===== config.mk =====
export PLATFORM = asap7
export DESIGN_NAME = temp_sched
export DESIGN_NICKNAME = d
export VERILOG_FILES = /design/src/rtl/temp_sched.sv
export SDC_FILE = /design/constraint.sdc
export NUM_CORES = 1
export LEC_CHECK = 0
export BUFFER_PORTS_ARGS = -buffer_cell BUFx2_ASAP7_75t_R
export CORE_UTILIZATION = 34
export CORNER = TC
export CTS_CLUSTER_DIAMETER = 20
export DETAILED_ROUTE_END_ITERATION = 6
export PLACE_DENSITY_LB_ADDON = 0.12
export SLEW_MARGIN = 20
export SYNTH_ARGS = -nofsm -noshare
export SYNTH_HDL_FRONTEND = slang
export SYNTH_SLANG_ARGS = --single-unit

===== constraint.sdc =====
# times in ps, capacitances in fF
create_clock -name clk -period 815 [get_ports clk]
set_clock_uncertainty 20 [all_clocks]
set_input_delay 163 -clock clk [delete_from_list [all_inputs] [get_ports clk]]
set_output_delay 163 -clock clk [all_outputs]
set_load 10 [all_outputs]

===== src/rtl/temp_sched.sv =====
// temp_sched: one-second sampling scheduler with a shared accumulator for
// N_CH sign-magnitude temperature sensors. Each tick sweeps every channel
// through one adder into per-channel sums; after 2^WIN_LOG2 sweeps the
// per-channel averages are handed out over a valid/ready handshake.
//
// Ports:
//   clk          system clock
//   rst          synchronous reset, active low
//   en           run enable (low parks the block in IDLE once a sweep/dump ends)
//   temperatura  sample for channel `sel`: bit 8 sign (1 = negative), 7:0 magnitude
//   sel          external sensor mux select
//   sec_tick     one-cycle pulse every CLK_PER_SEC cycles while en = 1
//   win_cnt      sweeps completed in the current window
//   avg_valid    average available (DUMP state)
//   avg_ready    consumer accepts the average
//   avg_ch       channel of the presented average (0 outside DUMP)
//   avg_data     signed two's-complement average, sign-extended (0 outside DUMP)
//   win_done     one-cycle pulse after the last channel's average is accepted
//   overrun      sticky: a tick arrived while one was already pending
//
// Build option: define TEMP_SCHED_ROUND_EN to round averages half toward
// +inf; otherwise the average is an arithmetic shift (floor).
//
// state  | meaning
// IDLE   | parked; sums, win_cnt and pending are clear
// WAIT   | waiting for a tick (or a pending one) to start a sweep
// SAMPLE | sweeping sel 0..N_CH-1, one channel per cycle
// DUMP   | presenting per-channel averages over avg_valid/avg_ready

module temp_sched #(
  parameter int CLK_PER_SEC = 50000000,
  parameter int N_CH        = 4,
  parameter int WIN_LOG2    = 6
) (
  input  logic                    clk,
  input  logic                    rst,
  input  logic                    en,
  input  logic [8:0]              temperatura,
  output logic [$clog2(N_CH)-1:0] sel,
  output logic                    sec_tick,
  output logic [WIN_LOG2-1:0]     win_cnt,
  output logic                    avg_valid,
  input  logic                    avg_ready,
  output logic [$clog2(N_CH)-1:0] avg_ch,
  output logic [10:0]             avg_data,
  output logic                    win_done,
  output logic                    overrun
);

  localparam int SEL_W = $clog2(N_CH);
  localparam int CNT_W = (CLK_PER_SEC > 1) ? $clog2(CLK_PER_SEC) : 1;
`ifdef TEMP_SCHED_ROUND_EN
  localparam int SUM_W = WIN_LOG2 + 10;
`else
  localparam int SUM_W = WIN_LOG2 + 9;
`endif

  localparam logic [1:0] S_IDLE   = 2'd0;
  localparam logic [1:0] S_WAIT   = 2'd1;
  localparam logic [1:0] S_SAMPLE = 2'd2;
  localparam logic [1:0] S_DUMP   = 2'd3;

  localparam logic [SEL_W-1:0] LAST_CH  = SEL_W'(N_CH - 1);
  localparam logic [CNT_W-1:0] CNT_LAST = CNT_W'(CLK_PER_SEC - 1);

  logic [1:0]              state;
  logic [CNT_W-1:0]        tick_cnt;
  logic                    pending;
  logic signed [SUM_W-1:0] sums [N_CH];

  logic signed [SUM_W-1:0] mag;
  logic signed [SUM_W-1:0] delta;
  logic signed [SUM_W-1:0] dump_sum;
  logic signed [SUM_W-1:0] dump_biased;
  logic signed [SUM_W-1:0] dump_shift;
  logic [SUM_W+10:0]       dump_ext;
  logic                    win_wrap;
  logic                    last_sample;
  logic                    last_accept;
  logic                    to_idle;

  // ---------------- tick counter ----------------
  always_ff @(posedge clk) begin
    if (!rst) begin
      tick_cnt <= '0;
    end else if (!en || tick_cnt == CNT_LAST) begin
      tick_cnt <= '0;
    end else begin
      tick_cnt <= tick_cnt + CNT_W'(1);
    end
  end

  assign sec_tick = en && (tick_cnt == CNT_LAST);

  // ---------------- datapath ----------------
  always_comb begin
    mag   = {{(SUM_W-8){1'b0}}, temperatura[7:0]};
    // negative zero (9'h100) negates to zero, so it adds nothing
    delta = temperatura[8] ? -mag : mag;
  end

  always_comb begin
    dump_sum = sums[avg_ch];
`ifdef TEMP_SCHED_ROUND_EN
    dump_biased = dump_sum + SUM_W'(2 ** (WIN_LOG2 - 1));
`else
    dump_biased = dump_sum;
`endif
    dump_shift = dump_biased >>> WIN_LOG2;
    // shifted value lies in -255..255, so its low 11 bits are the result
    dump_ext   = {{11{dump_shift[SUM_W-1]}}, dump_shift};
    avg_data   = (state == S_DUMP) ? dump_ext[10:0] : 11'd0;
  end

  assign avg_valid = (state == S_DUMP);

  // ---------------- control ----------------
  assign win_wrap    = &win_cnt;
  assign last_sample = (state == S_SAMPLE) && (sel == LAST_CH);
  assign last_accept = (state == S_DUMP) && avg_ready && (avg_ch == LAST_CH);

  // leaving for IDLE only at sweep/dump boundaries; a completed window still dumps
  assign to_idle = !en && ((state == S_WAIT) ||
                           (last_sample && !win_wrap) ||
                           last_accept);

  always_ff @(posedge clk) begin
    if (!rst) begin
      state    <= S_IDLE;
      sel      <= '0;
      win_cnt  <= '0;
      avg_ch   <= '0;
      pending  <= 1'b0;
      overrun  <= 1'b0;
      win_done <= 1'b0;
      for (int i = 0; i < N_CH; i++) sums[i] <= '0;
    end else begin
      win_done <= 1'b0;

      if (sec_tick && (state == S_SAMPLE || state == S_DUMP)) begin
        if (pending) overrun <= 1'b1;
        else         pending <= 1'b1;
      end

      case (state)
        S_IDLE: begin
          if (en) state <= S_WAIT;
        end
        S_WAIT: begin
          if (to_idle) begin
            state <= S_IDLE;
          end else if (sec_tick || pending) begin
            state   <= S_SAMPLE;
            sel     <= '0;
            // a fresh tick coinciding with a consumed pending one stays pending
            pending <= sec_tick && pending;
          end
        end
        S_SAMPLE: begin
          sums[sel] <= sums[sel] + delta;
          if (sel == LAST_CH) begin
            win_cnt <= win_cnt + WIN_LOG2'(1);
            if (win_wrap) begin
              state  <= S_DUMP;
              avg_ch <= '0;
            end else if (to_idle) begin
              state <= S_IDLE;
            end else begin
              state <= S_WAIT;
            end
          end else begin
            sel <= sel + SEL_W'(1);
          end
        end
        S_DUMP: begin
          if (avg_ready) begin
            sums[avg_ch] <= '0;
            if (avg_ch == LAST_CH) begin
              win_done <= 1'b1;
              avg_ch   <= '0;
              state    <= to_idle ? S_IDLE : S_WAIT;
            end else begin
              avg_ch <= avg_ch + SEL_W'(1);
            end
          end
        end
        default: state <= S_IDLE;
      endcase

      if (to_idle) begin
        win_cnt <= '0;
        pending <= 1'b0;
        for (int i = 0; i < N_CH; i++) sums[i] <= '0;
      end
    end
  end

endmodule


Word-level counts from Yosys, hierarchy flattened
Memories as Yosys holds them, arrays and structs flattened. A register that Yosys moved wholly into a read port is not among the register bits. Index checks and enable logic that the tools add are counted.

Bits in registers: 41. Input port bits: 13. Memories: 1. Logic and storage cells: 121. Bits in writable memories: 60. Output and inout bits: 25.

Memories: sums (words 4, width 15, rd ports 2, clocked after Yosys merged registers in 2, wr ports 4, line 69) `logic signed [SUM_W-1:0] sums [N_CH];`.

Add/subtract/negate cells: 6. Reductions and logical operators: 29. Bitwise gates (word level): 11. Mux-type cells: 49. Equality and inequality tests: 17.

Operators with widths (count): two-way mux 15 bit (7); two-way mux 2 bit (20); OR reduction 15 bit (2); adder 26 x 1 -> 26 bit, second input constant (1); equality test 26 bit, second input constant (1); two-way mux 1 bit (18); adder 15 bit (1); negator 8 -> 15 bit (1); equality test 2 bit, second input constant (6); two-way mux 11 bit (1); logical AND 1 bit (8); != test 2 x 1 -> 1 bit, second input constant (4); != test 2 bit, second input constant (4); one-hot mux 2 bit (2 select lines) (2); one-hot mux 2 bit (4 select lines) (1); AND reduction 4 bit (2); adder 6 x 1 -> 6 bit, second input constant (1); AND reduction 6 bit (1); logical OR 1 bit (5); AND reduction 5 bit (1); adder 2 x 1 -> 2 bit, second input constant (2); AND 1 bit (4); OR 1 bit (4); AND reduction 2 bit (2); 8 further kinds (13).

Depth between registers and ports, before layout
Gate-level depths: netlist of run 1.

Word-level depth: 15. Depth in mapped cells: 19. Gate-level depth less buffers: 15.

Worst setup path before layout of run 1
OpenSTA, ideal clock, no wires.

Kind: flip-flop to flip-flop. Start point: register (tool-made name). End point: memory sums[0][9] in the netlist's numbering. Clock period less this slack: 593.6 ps. Required time: 788.7 ps. Path slack: 221.4 ps. Arrival time: 567.3 ps. Stages on the path, launching flop included: 20. Setup time: 6.3 ps. Buffers on the path: 4. Cells stage by stage: DFFHQNx1 -> BUFx2 -> BUFx2 -> BUFx2 -> BUFx2 -> NAND2x1 -> OA211x2 -> AO21x1 -> NAND2x1 -> FAx1 -> INVx1 -> FAx1 -> INVx1 -> OA211x2 -> OR5x1 -> NAND2x1 -> OR3x1 -> OA21x2 -> XNOR2x2 -> AO32x1.

RTL lines (line): to (decl) (69).

==> summary.txt, run 1 <==
STA
  – Setup tns final: 0 ps
  – Rel. slew slack: 46.0%
  – Final Max Tran Viols: 0
  – Final worst-path cycle share: 76.0%
  – FMAX: 1.61 GHz
  – Final WS setup: 195 ps
  – Final hold violations: 0
  – # setup viols final: 0
  – Slew @ Worst Pin: 173 ps
  – RSZ-0062 raised after global routing: false
  – Post-route minimum period: 620 ps

Pwr
  – Overall power: 363 µW
  – Peak VDD IR: 1.28 mV
  – PwrDens: 3750 nW/µm²
  – Leakage: 0.0900 µW

Floorplan
  – # rows: 60
  – Vert. Die Dim: 18.3 µm
  – Die ar.: 335 µm²
  – Die Wd: 18.3 µm
  – Top-Level Pins: 38
  – Core area: 263 µm²
  – Initial Utilization: 34.3%

Yosys
  – Top cell type by total area after synthesis: DFFHQNx1
  – Top_reg_cell synth: DFFHQNx1
  – Sequential-to-total area share from yosys stat: 33.9%
  – Netlist cell types: 37
  – Share of the synthesized area in the top cell type: 33.9%
  – Cell area after synthesis: 90.4 µm²
  – Yosys reg bits: 105
  – Syn Nets: 735
  – Post-synth ARST share: 0%
  – Avg Inst Size Synth: 0.126 µm²
  – Yosys warning count: 1
  – Mapped Cells: 720
  – Synth area leaders: DFFHQNx1 34%, NAND2x1 8.2%, OA211x2 6.3%, OR3x1 4.5%, OAI21x1 4.1%

Placed design
  – I/O Buffers: 37
  – HPWL Detailed: 1.43 mm
  – Routability cong.: 0.547
  – Placement Setup Slack: 195 ps

Setup path
  – CP peak stage delay: 117 ps
  – Worst setup path end: sums[3][13]$_SDFFCE_PN0P_
  – CP cell instances: INVx1 > OA211x2 > AO21x1 > NAND2x1 > FAx1 > INVx1 > FAx1 > INVx1 > OA211x2 > OR5x1 > NAND2x1 > OR4x1 > OAI21x1 > XNOR2x2 > AO32x1
  – R2R depth: 15
  – Flop2flop setup slack: 195 ps
  – Critical Path RT: 859 ps
  – Critical Path Source Type: flip-flop
  – Max FO, Critical Path: 20
  – CP Capture Type: flip-flop
  – Setup Crit Path Kind: flip-flop to flip-flop
  – CP bufs+invs: 3
  – Slowest cell on the critical path: DFFHQNx1
  – Worst Path Arrival: 664 ps
  – Top Family by Delay on Critical Path: compound AO/OA/AOI/OAI gates
  – Crit path depth: 15
  – Worst path most repeated cell: INVx1
  – Reg2reg end: sums[3][13]$_SDFFCE_PN0P_

Clock tree
  – Root Buffer: BUFx4
  – Post-CTS Setup Bufs: 0
  – Cts bufs inserted: 9
  – Post-CTS Hold Fix Bufs: 0
  – Post-CTS Resized: 0
  – Worst-path clk slew: 31 ps
  – H-tree depth: 3
  – CTS Sinks: 105
  – Worst-Skew Late Latency: 69 ps
  – CTS tree: done
  – Clk buf depth: 2

Detailed routing
  – Vias per cell: 7.53
  – Routed length on M4: 126 µm
  – Final WL: 1.95 mm
  – M2 WL: 871 µm
  – M3 wire length: 920 µm
  – ANT nets after route: 0
  – DRC: 0
  – Pre-Repair DR Iteration Count: 4
  – WL per Instance: 2.27 µm
  – Vias post-DR: 6,459
  – Drt first-iter violations: 155

Final layout
  – Share of cells above drive strength 1: 31.8%
  – # nets final: 748
  – Area growth from synthesis to layout: 7.08%
  – Total inserted antenna cells: 0

Global route
  – Grt total ovfl: 0
  – GRT Total Usage: 7.02%
  – Largest net degree at the start of global routing: 37
  – Vias in the first global route: 5,762
  – First-pass GRT wire length: 3.07 mm

Min path
  – Origin of the worst min-delay path: sums[0][5]$_SDFFCE_PN0P_
  – Min-delay worst type: flip-flop to flip-flop

Run
  – Max_cap viols: 0

Outcome
  – Outcome: completed
==> worst min-delay path by stage <==
stage / slack [ps] / to / cells after the start
detailed placement: 32 / sums[0][5]$_SDFFCE_PN0P_ / 1
floorplan: 31 / sums[0][5]$_SDFFCE_PN0P_ / 1
CTS: 32 / sums[0][5]$_SDFFCE_PN0P_ / 1
global placement: 32 / sums[0][5]$_SDFFCE_PN0P_ / 1
finish: 31 / sums[0][5]$_SDFFCE_PN0P_ / 1
global route: 33 / sums[0][5]$_SDFFCE_PN0P_ / 1
==> power by group <==
group          total, µW  switching, µW  internal (µW)
Sequential           163           5.44            158
Clock                111           53.8           57.5
Combinational       88.3           49.6           38.6
Total                363            109            254
==> logic make-up (layout without fill, tap and decap cells) <==
logic type | Yosys count | count (layout) | share of synthesized area [%]
and+or+nand+nor | 263 | 263 | 26.1
AOI/OAI and AO/OA | 208 | 208 | 27.6
buffers and inverters | 112 | 130 | 6.65
DFF | 105 | 105 | 33.9
xor gates and xnor gates | 27 | 27 | 4.81
adders and majority gates | 5 | 5 | 0.887
==> through the flow <==
stage,hold WS [ps],instances,util [%],cell area [µm²]
after detailed placement,32.2,842,35.7,94.1
after global routing,32.6,858,36.7,96.8
final,31.1,858,36.7,96.8
after global placement,32.2,842,35.7,94.1
after CTS,31.6,858,36.7,96.8
after floorplan,30.5,720,-,90.4
==> layer usage <==
metal | part of all wire, % | GRT usage [%] | up-vias
M7 | 0 | 0 | -
M6 | 0 | 0 | 0
M5 | 1.6 | 1.46 | 0
M4 | 6.5 | 1.63 | 33
M3 | 47 | 13.2 | 276
M2 | 45 | 18.0 | 3594
M1 | - | - | 2556
==> worst register-to-register path: stages, from the launching register on <==
cell and delay (ps):
DFFHQNx1 117, INVx1 80, OA211x2 70, AO21x1 28, NAND2x1 20, FAx1 21, INVx1 20, FAx1 20
INVx1 20, OA211x2 30, OR5x1 30, NAND2x1 16, OR4x1 42, OAI21x1 10, XNOR2x2 41, AO32x1 32
==> flip-flops by register name, summed over array words and instances (netlist names), named ones only <==
signal    cells
pending       1
avg_ch        2
sel           2
overrun       1
win_done      1
win_cnt       6
tick_cnt     26
state         2
sums         60
==> cell usage after synthesis (5+ instances only) <==
library cell  count
OA211x2          49
OA21x2           30
OAI22x1          13
NOR2x1           19
AND4x1            7
OR3x1            46
OAI21x1          32
OR4x1             5
AO211x2           6
DFFHQNx1        105
NAND2x1          85
OR2x2            25
XNOR2x2          18
AND3x1           38
BUFx2            38
AND2x2           28
AO32x1           30
XOR2x2            8
AO21x1           31
INVx1            74
==> cell usage in the layout (no fill, tap or decap), types with 19 or more instances in the layout <==
cell type	instances
AO21x1	31
NOR2x1	19
OR2x2	25
OR3x1	46
AO32x1	30
OAI21x1	32
DFFHQNx1	104
AND2x2	28
AND3x1	38
INVx1	74
BUFx2	38
OA211x2	49
OA21x2	30
NAND2x1	85
==> area by class of cell <==
type	count	area [µm²]
inverters	74	3.24
flip-flops and latches	105	30.6
well taps	120	3.50
multi-input cells	503	53.7
clock inverters	2	0.423
repair buffers	40	2.96
fillers	1258	167
clock buffers	14	2.27
Power figures use the tool's default switching activity.
==> run 2, diff against run 1 <==
==> constraint.sdc (replaced) <==
# times in ps, capacitances in fF
create_clock -name clk -period 650 [get_ports clk]
set_clock_uncertainty 20 [all_clocks]
set_input_delay 130 -clock clk [delete_from_list [all_inputs] [get_ports clk]]
set_output_delay 130 -clock clk [all_outputs]
set_load 10 [all_outputs]
==> summary.txt, run 2 (synthesized netlist as in run 1, its figures left out) <==
Outcome
  – Outcome: completed

Final layout
  – Finished Layout Cells: 862
  – Top flop regs: sums x60, tick_cnt x26, win_cnt x6
  – Max FFs per register: 60
  – Commonest non-fill, non-tap cells in the layout: 104 x DFFHQNx1, 85 x NAND2x1, 74 x INVx1
  – Total inserted antenna cells: 0
  – Area growth from synthesis to layout: 7.08%
  – Largest Register: sums
  – Commonest non-fill, non-tap cell in the layout: DFFHQNx1
  – Share of cells above drive strength 1: 32.2%
  – Design area: 96.8 µm²
  – # nets final: 752

Detailed routing
  – Final WL: 2.03 mm
  – ANT nets after route: 0
  – M3 wire length: 965 µm
  – M2 WL: 899 µm
  – Vias per cell: 7.59
  – Pre-Repair DR Iteration Count: 3
  – Drt first-iter violations: 205
  – Vias post-DR: 6,546
  – Routed length on M4: 130 µm
  – DRC: 0
  – WL per Instance: 2.36 µm

Global route
  – Largest net degree at the start of global routing: 35
  – Vias in the first global route: 6,109
  – Grt total ovfl: 0
  – First-pass GRT wire length: 3.12 mm
  – GRT Total Usage: 7.18%

STA
  – RSZ-0062 raised after global routing: false
  – Final Max Tran Viols: 0
  – Final WS setup: 92.2 ps
  – Worst hold slack: 31.4 ps
  – Slew @ Worst Pin: 176 ps
  – Final hold violations: 0
  – FMAX: 1.79 GHz
  – Post-route minimum period: 558 ps
  – Final worst-path cycle share: 85.8%
  – Rel. slew slack: 45.1%
  – # setup viols final: 0
  – Setup tns final: 0 ps

Floorplan
  – # rows: 60
  – Top-Level Pins: 38
  – Die Wd: 18.3 µm
  – Core area: 263 µm²
  – Vert. Die Dim: 18.3 µm
  – Initial Utilization: 34.3%
  – Die ar.: 335 µm²

Clock tree
  – Cts bufs inserted: 9
  – CTS Sinks: 105
  – Root Buffer: BUFx4
  – Clk buf depth: 2
  – Worst-Skew Late Latency: 68 ps
  – CTS tree: done
  – Post-CTS Setup Bufs: 0
  – Post-CTS Resized: 0
  – Worst-path clk slew: 32 ps
  – H-tree depth: 3
  – Post-CTS Hold Fix Bufs: 0

Setup path
  – Setup Crit Path Kind: flip-flop to flip-flop
  – Flop2flop setup slack: 92 ps
  – Critical Path Source Type: flip-flop
  – Reg2reg end: sums[0][9]$_SDFFCE_PN0P_
  – Critical Path RT: 695 ps
  – R2R depth: 16
  – CP Capture Type: flip-flop
  – Max FO, Critical Path: 16
  – Worst Path Arrival: 603 ps

Pwr
  – PwrDens: 4560 nW/µm²
  – Peak VDD IR: 1.32 mV
  – Leakage: 0.0902 µW

Placed design
  – Total placed cells including tap cells: 846
  – HPWL Detailed: 1.43 mm
  – Area after DPL: 94.4 µm²
  – Placement Setup Slack: 73.0 ps
  – Routability cong.: 0.535
  – I/O Buffers: 37

Min path
  – Hold EP: sums[0][5]$_SDFFCE_PN0P_
  – Origin of the worst min-delay path: sums[0][5]$_SDFFCE_PN0P_
  – Min-delay worst type: flip-flop to flip-flop
  – Hold path depth: 1

Run
  – Max_cap viols: 0
-- run 2: cell types whose count changed in the layout (fill, tap and decap cells not counted) --
cell and change:
INVx6 +1, INVx5 -1, BUFx24 -1, BUFx3 +4, INVx3 +1
-- run 2: worst max-delay path by stage --
stage,from,to,slack (ps),cells after the start
6_report,flip-flop,sums[0][9]$_SDFFCE_PN0P_,92,16
5_1_grt,flip-flop,sums[0][9]$_SDFFCE_PN0P_,72,16
4_1_cts,flip-flop,sums[0][9]$_SDFFCE_PN0P_,92,16
3_5_place_dp,temperatura[8],sums[0][9]$_SDFFCE_PN0P_,73,14
3_3_place_gp,temperatura[8],sums[2][9]$_SDFFCE_PN0P_,78,14
2_1_floorplan,flip-flop,sums[0][9]$_SDFFCE_PN0P_,56,19
-- run 2: area by class of cell --
class	instances	area, µm²
multi-input cells	503	53.7
inverters	74	3.24
flip-flops and latches	105	30.6
fillers	1242	167
repair buffers	44	3.31
clock buffers	13	1.84
clock inverters	3	0.510
well taps	120	3.50
-- run 2: where the power goes --
group | switching [µW] | internal (µW) | leakage [µW]
sequential | 5.55 | 198 | 0.0231
combinational | 63.7 | 48.8 | 0.0643
clock | 67.3 | 57.6 | 0.00285
total | 137 | 305 | 0.0902
-- run 2: worst max-delay path: stages, from the launching register on --
cell,delay [ps]
DFFHQNx2,96
BUFx3,42
NAND2x1,12
OA211x2,28
INVx1,8
OA21x2,20
FAx1,24
INVx1,21
FAx1,24
INVx1,21
OA211x2,35
OR5x1,57
NAND2x1,25
OR3x1,21
OA21x2,22
XNOR2x2,38
AO32x1,33
-- run 2: metrics by stage --
stage / utilization [%] / total power, µW
after floorplan: - / 310
after global placement: 35.9 / 324
after detailed placement: 35.9 / 324
after CTS: 36.7 / 443
after global routing: 36.7 / 454
final: 36.7 / 441
-- run 2: layer usage --
layer	vias to the layer above	track usage, %	share of wire [%]
M7	-	0	0
M5	0	1.75	1.8
M4	35	1.49	6.4
M3	269	13.8	48
M6	0	0	0
M1	2564	-	-
M2	3678	17.9	44
==> run 3, diff against run 2 <==
--- a/config.mk
+++ b/config.mk
@@ -11,6 +11,7 @@
 export CTS_CLUSTER_DIAMETER = 20
 export DETAILED_ROUTE_END_ITERATION = 6
 export PLACE_DENSITY_LB_ADDON = 0.12
+export RECOVER_POWER = 25
 export SLEW_MARGIN = 20
 export SYNTH_ARGS = -nofsm -noshare
 export SYNTH_HDL_FRONTEND = slang
==> summary.txt, run 3 (synthesized netlist as in run 1, its figures left out) <==
Detailed routing
  – Drt first-iter violations: 205
  – M3 wire length: 965 µm
  – Pre-Repair DR Iteration Count: 3
  – Vias per cell: 7.59
  – Final WL: 2.03 mm
  – Routed length on M4: 130 µm
  – ANT nets after route: 0
  – Vias post-DR: 6,546
  – DRC: 0
  – M2 WL: 899 µm
  – WL per Instance: 2.36 µm

STA
  – Slew @ Worst Pin: 176 ps
  – # setup viols final: 0
  – Rel. slew slack: 45.1%
  – Setup tns final: 0 ps
  – Post-route minimum period: 558 ps
  – FMAX: 1.79 GHz
  – RSZ-0062 raised after global routing: false
  – Final worst-path cycle share: 85.8%
  – Final hold violations: 0
  – Final Max Tran Viols: 0

Outcome
  – Outcome: completed

Clock tree
  – Root Buffer: BUFx4
  – Post-CTS Resized: 0
  – Post-CTS Hold Fix Bufs: 0
  – H-tree depth: 3
  – Clk buf depth: 2
  – Post-CTS Setup Bufs: 0
  – CTS tree: done
  – Cts bufs inserted: 9
  – CTS Sinks: 105
  – Worst-path clk slew: 32 ps
  – Worst-Skew Late Latency: 68 ps

Floorplan
  – Vert. Die Dim: 18.3 µm
  – Initial Utilization: 34.3%
  – Die ar.: 335 µm²
  – # rows: 60
  – Die Wd: 18.3 µm
  – Top-Level Pins: 38
  – Core area: 263 µm²

Final layout
  – Max FFs per register: 60
  – Top flop regs: sums x60, tick_cnt x26, win_cnt x6
  – Design area: 96.8 µm²
  – Largest Register: sums
  – Commonest non-fill, non-tap cells in the layout: 104 x DFFHQNx1, 85 x NAND2x1, 74 x INVx1
  – Total inserted antenna cells: 0
  – Area growth from synthesis to layout: 7.07%
  – # nets final: 752
  – Finished Layout Cells: 862
  – Share of cells above drive strength 1: 32.1%
  – Commonest non-fill, non-tap cell in the layout: DFFHQNx1

Placed design
  – Area after DPL: 94.4 µm²
  – Routability cong.: 0.535
  – I/O Buffers: 37
  – HPWL Detailed: 1.43 mm
  – Total placed cells including tap cells: 846

Global route
  – GRT Total Usage: 7.18%
  – Largest net degree at the start of global routing: 35
  – Vias in the first global route: 6,109
  – First-pass GRT wire length: 3.12 mm
  – Grt total ovfl: 0

Setup path
  – CP Capture Type: flip-flop
  – Critical Path RT: 695 ps
  – Max FO, Critical Path: 16
  – Critical Path Source Type: flip-flop
  – Worst Path Arrival: 603 ps
  – Setup Crit Path Kind: flip-flop to flip-flop

Pwr
  – PwrDens: 4560 nW/µm²
  – Peak VDD IR: 1.32 mV
  – Leakage: 0.0901 µW

Run
  – Max_cap viols: 0

Min path
  – Min-delay worst type: flip-flop to flip-flop
## run 3: cell type report
cell class | count | area, µm²
Clock buffer | 13 | 1.84
Timing Repair Buffer | 44 | 3.31
Fill cell | 1243 | 167
Clock inverter | 3 | 0.510
Inverter | 74 | 3.24
Multi-Input combinational cell | 503 | 53.7
Tap cell | 120 | 3.50
Sequential cell | 105 | 30.6
## run 3: power by group
part	total (µW)	leakage, µW	switching, µW	internal (µW)
Clock	125	0.00285	67.3	57.6
Sequential	204	0.0231	5.55	198
Combinational	113	0.0642	63.7	48.8
## run 3: through the flow
| step | setup WS [ps] | hold slack [ps] | utilization (%) | total power [µW] |
|---|---|---|---|---|
| 6_report | 92.2 | 31.4 | 36.7 | 441 |
| 5_1_grt | 72.0 | 32.8 | 36.7 | 454 |
| 4_1_cts | 92.1 | 32.2 | 36.7 | 443 |
| 3_5_place_dp | 73.0 | 32.6 | 35.9 | 324 |
| 3_3_place_gp | 78.3 | 32.7 | 35.9 | 324 |
| 2_1_floorplan | 56.4 | 30.5 | - | 310 |
## run 3: layer usage
| metal | vias up | track usage, % | share of wire [%] |
|---|---|---|---|
| M1 | 2564 | - | - |
| M2 | 3678 | 17.9 | 44 |
| M3 | 269 | 13.8 | 48 |
| M4 | 35 | 1.49 | 6.4 |
| M5 | 0 | 1.75 | 1.8 |
| M6 | 0 | 0 | 0 |
| M7 | - | 0 | 0 |
## run 3: worst paths after layout
kind | from | endpoint | slack [ps] | cells after the start
worst max register to register | flip-flop | sums[0][9]$_SDFFCE_PN0P_ | 92 | 16
worst min-delay path | sums[0][5]$_SDFFCE_PN0P_ | sums[0][5]$_SDFFCE_PN0P_ | 31 | 1
worst min register to register | sums[0][5]$_SDFFCE_PN0P_ | sums[0][5]$_SDFFCE_PN0P_ | 31 | 1
worst max-delay path | flip-flop | sums[0][9]$_SDFFCE_PN0P_ | 92 | 16
## run 3: worst max-delay path, cell delays in order (launching register included)
cell      delay, ps
DFFHQNx2         96
BUFx3            42
NAND2x1          12
OA211x2          28
INVx1             8
OA21x2           20
FAx1             24
INVx1            21
FAx1             24
INVx1            21
OA211x2          35
OR5x1            57
NAND2x1          25
OR3x1            21
OA21x2           22
XNOR2x2          38
AO32x1           33
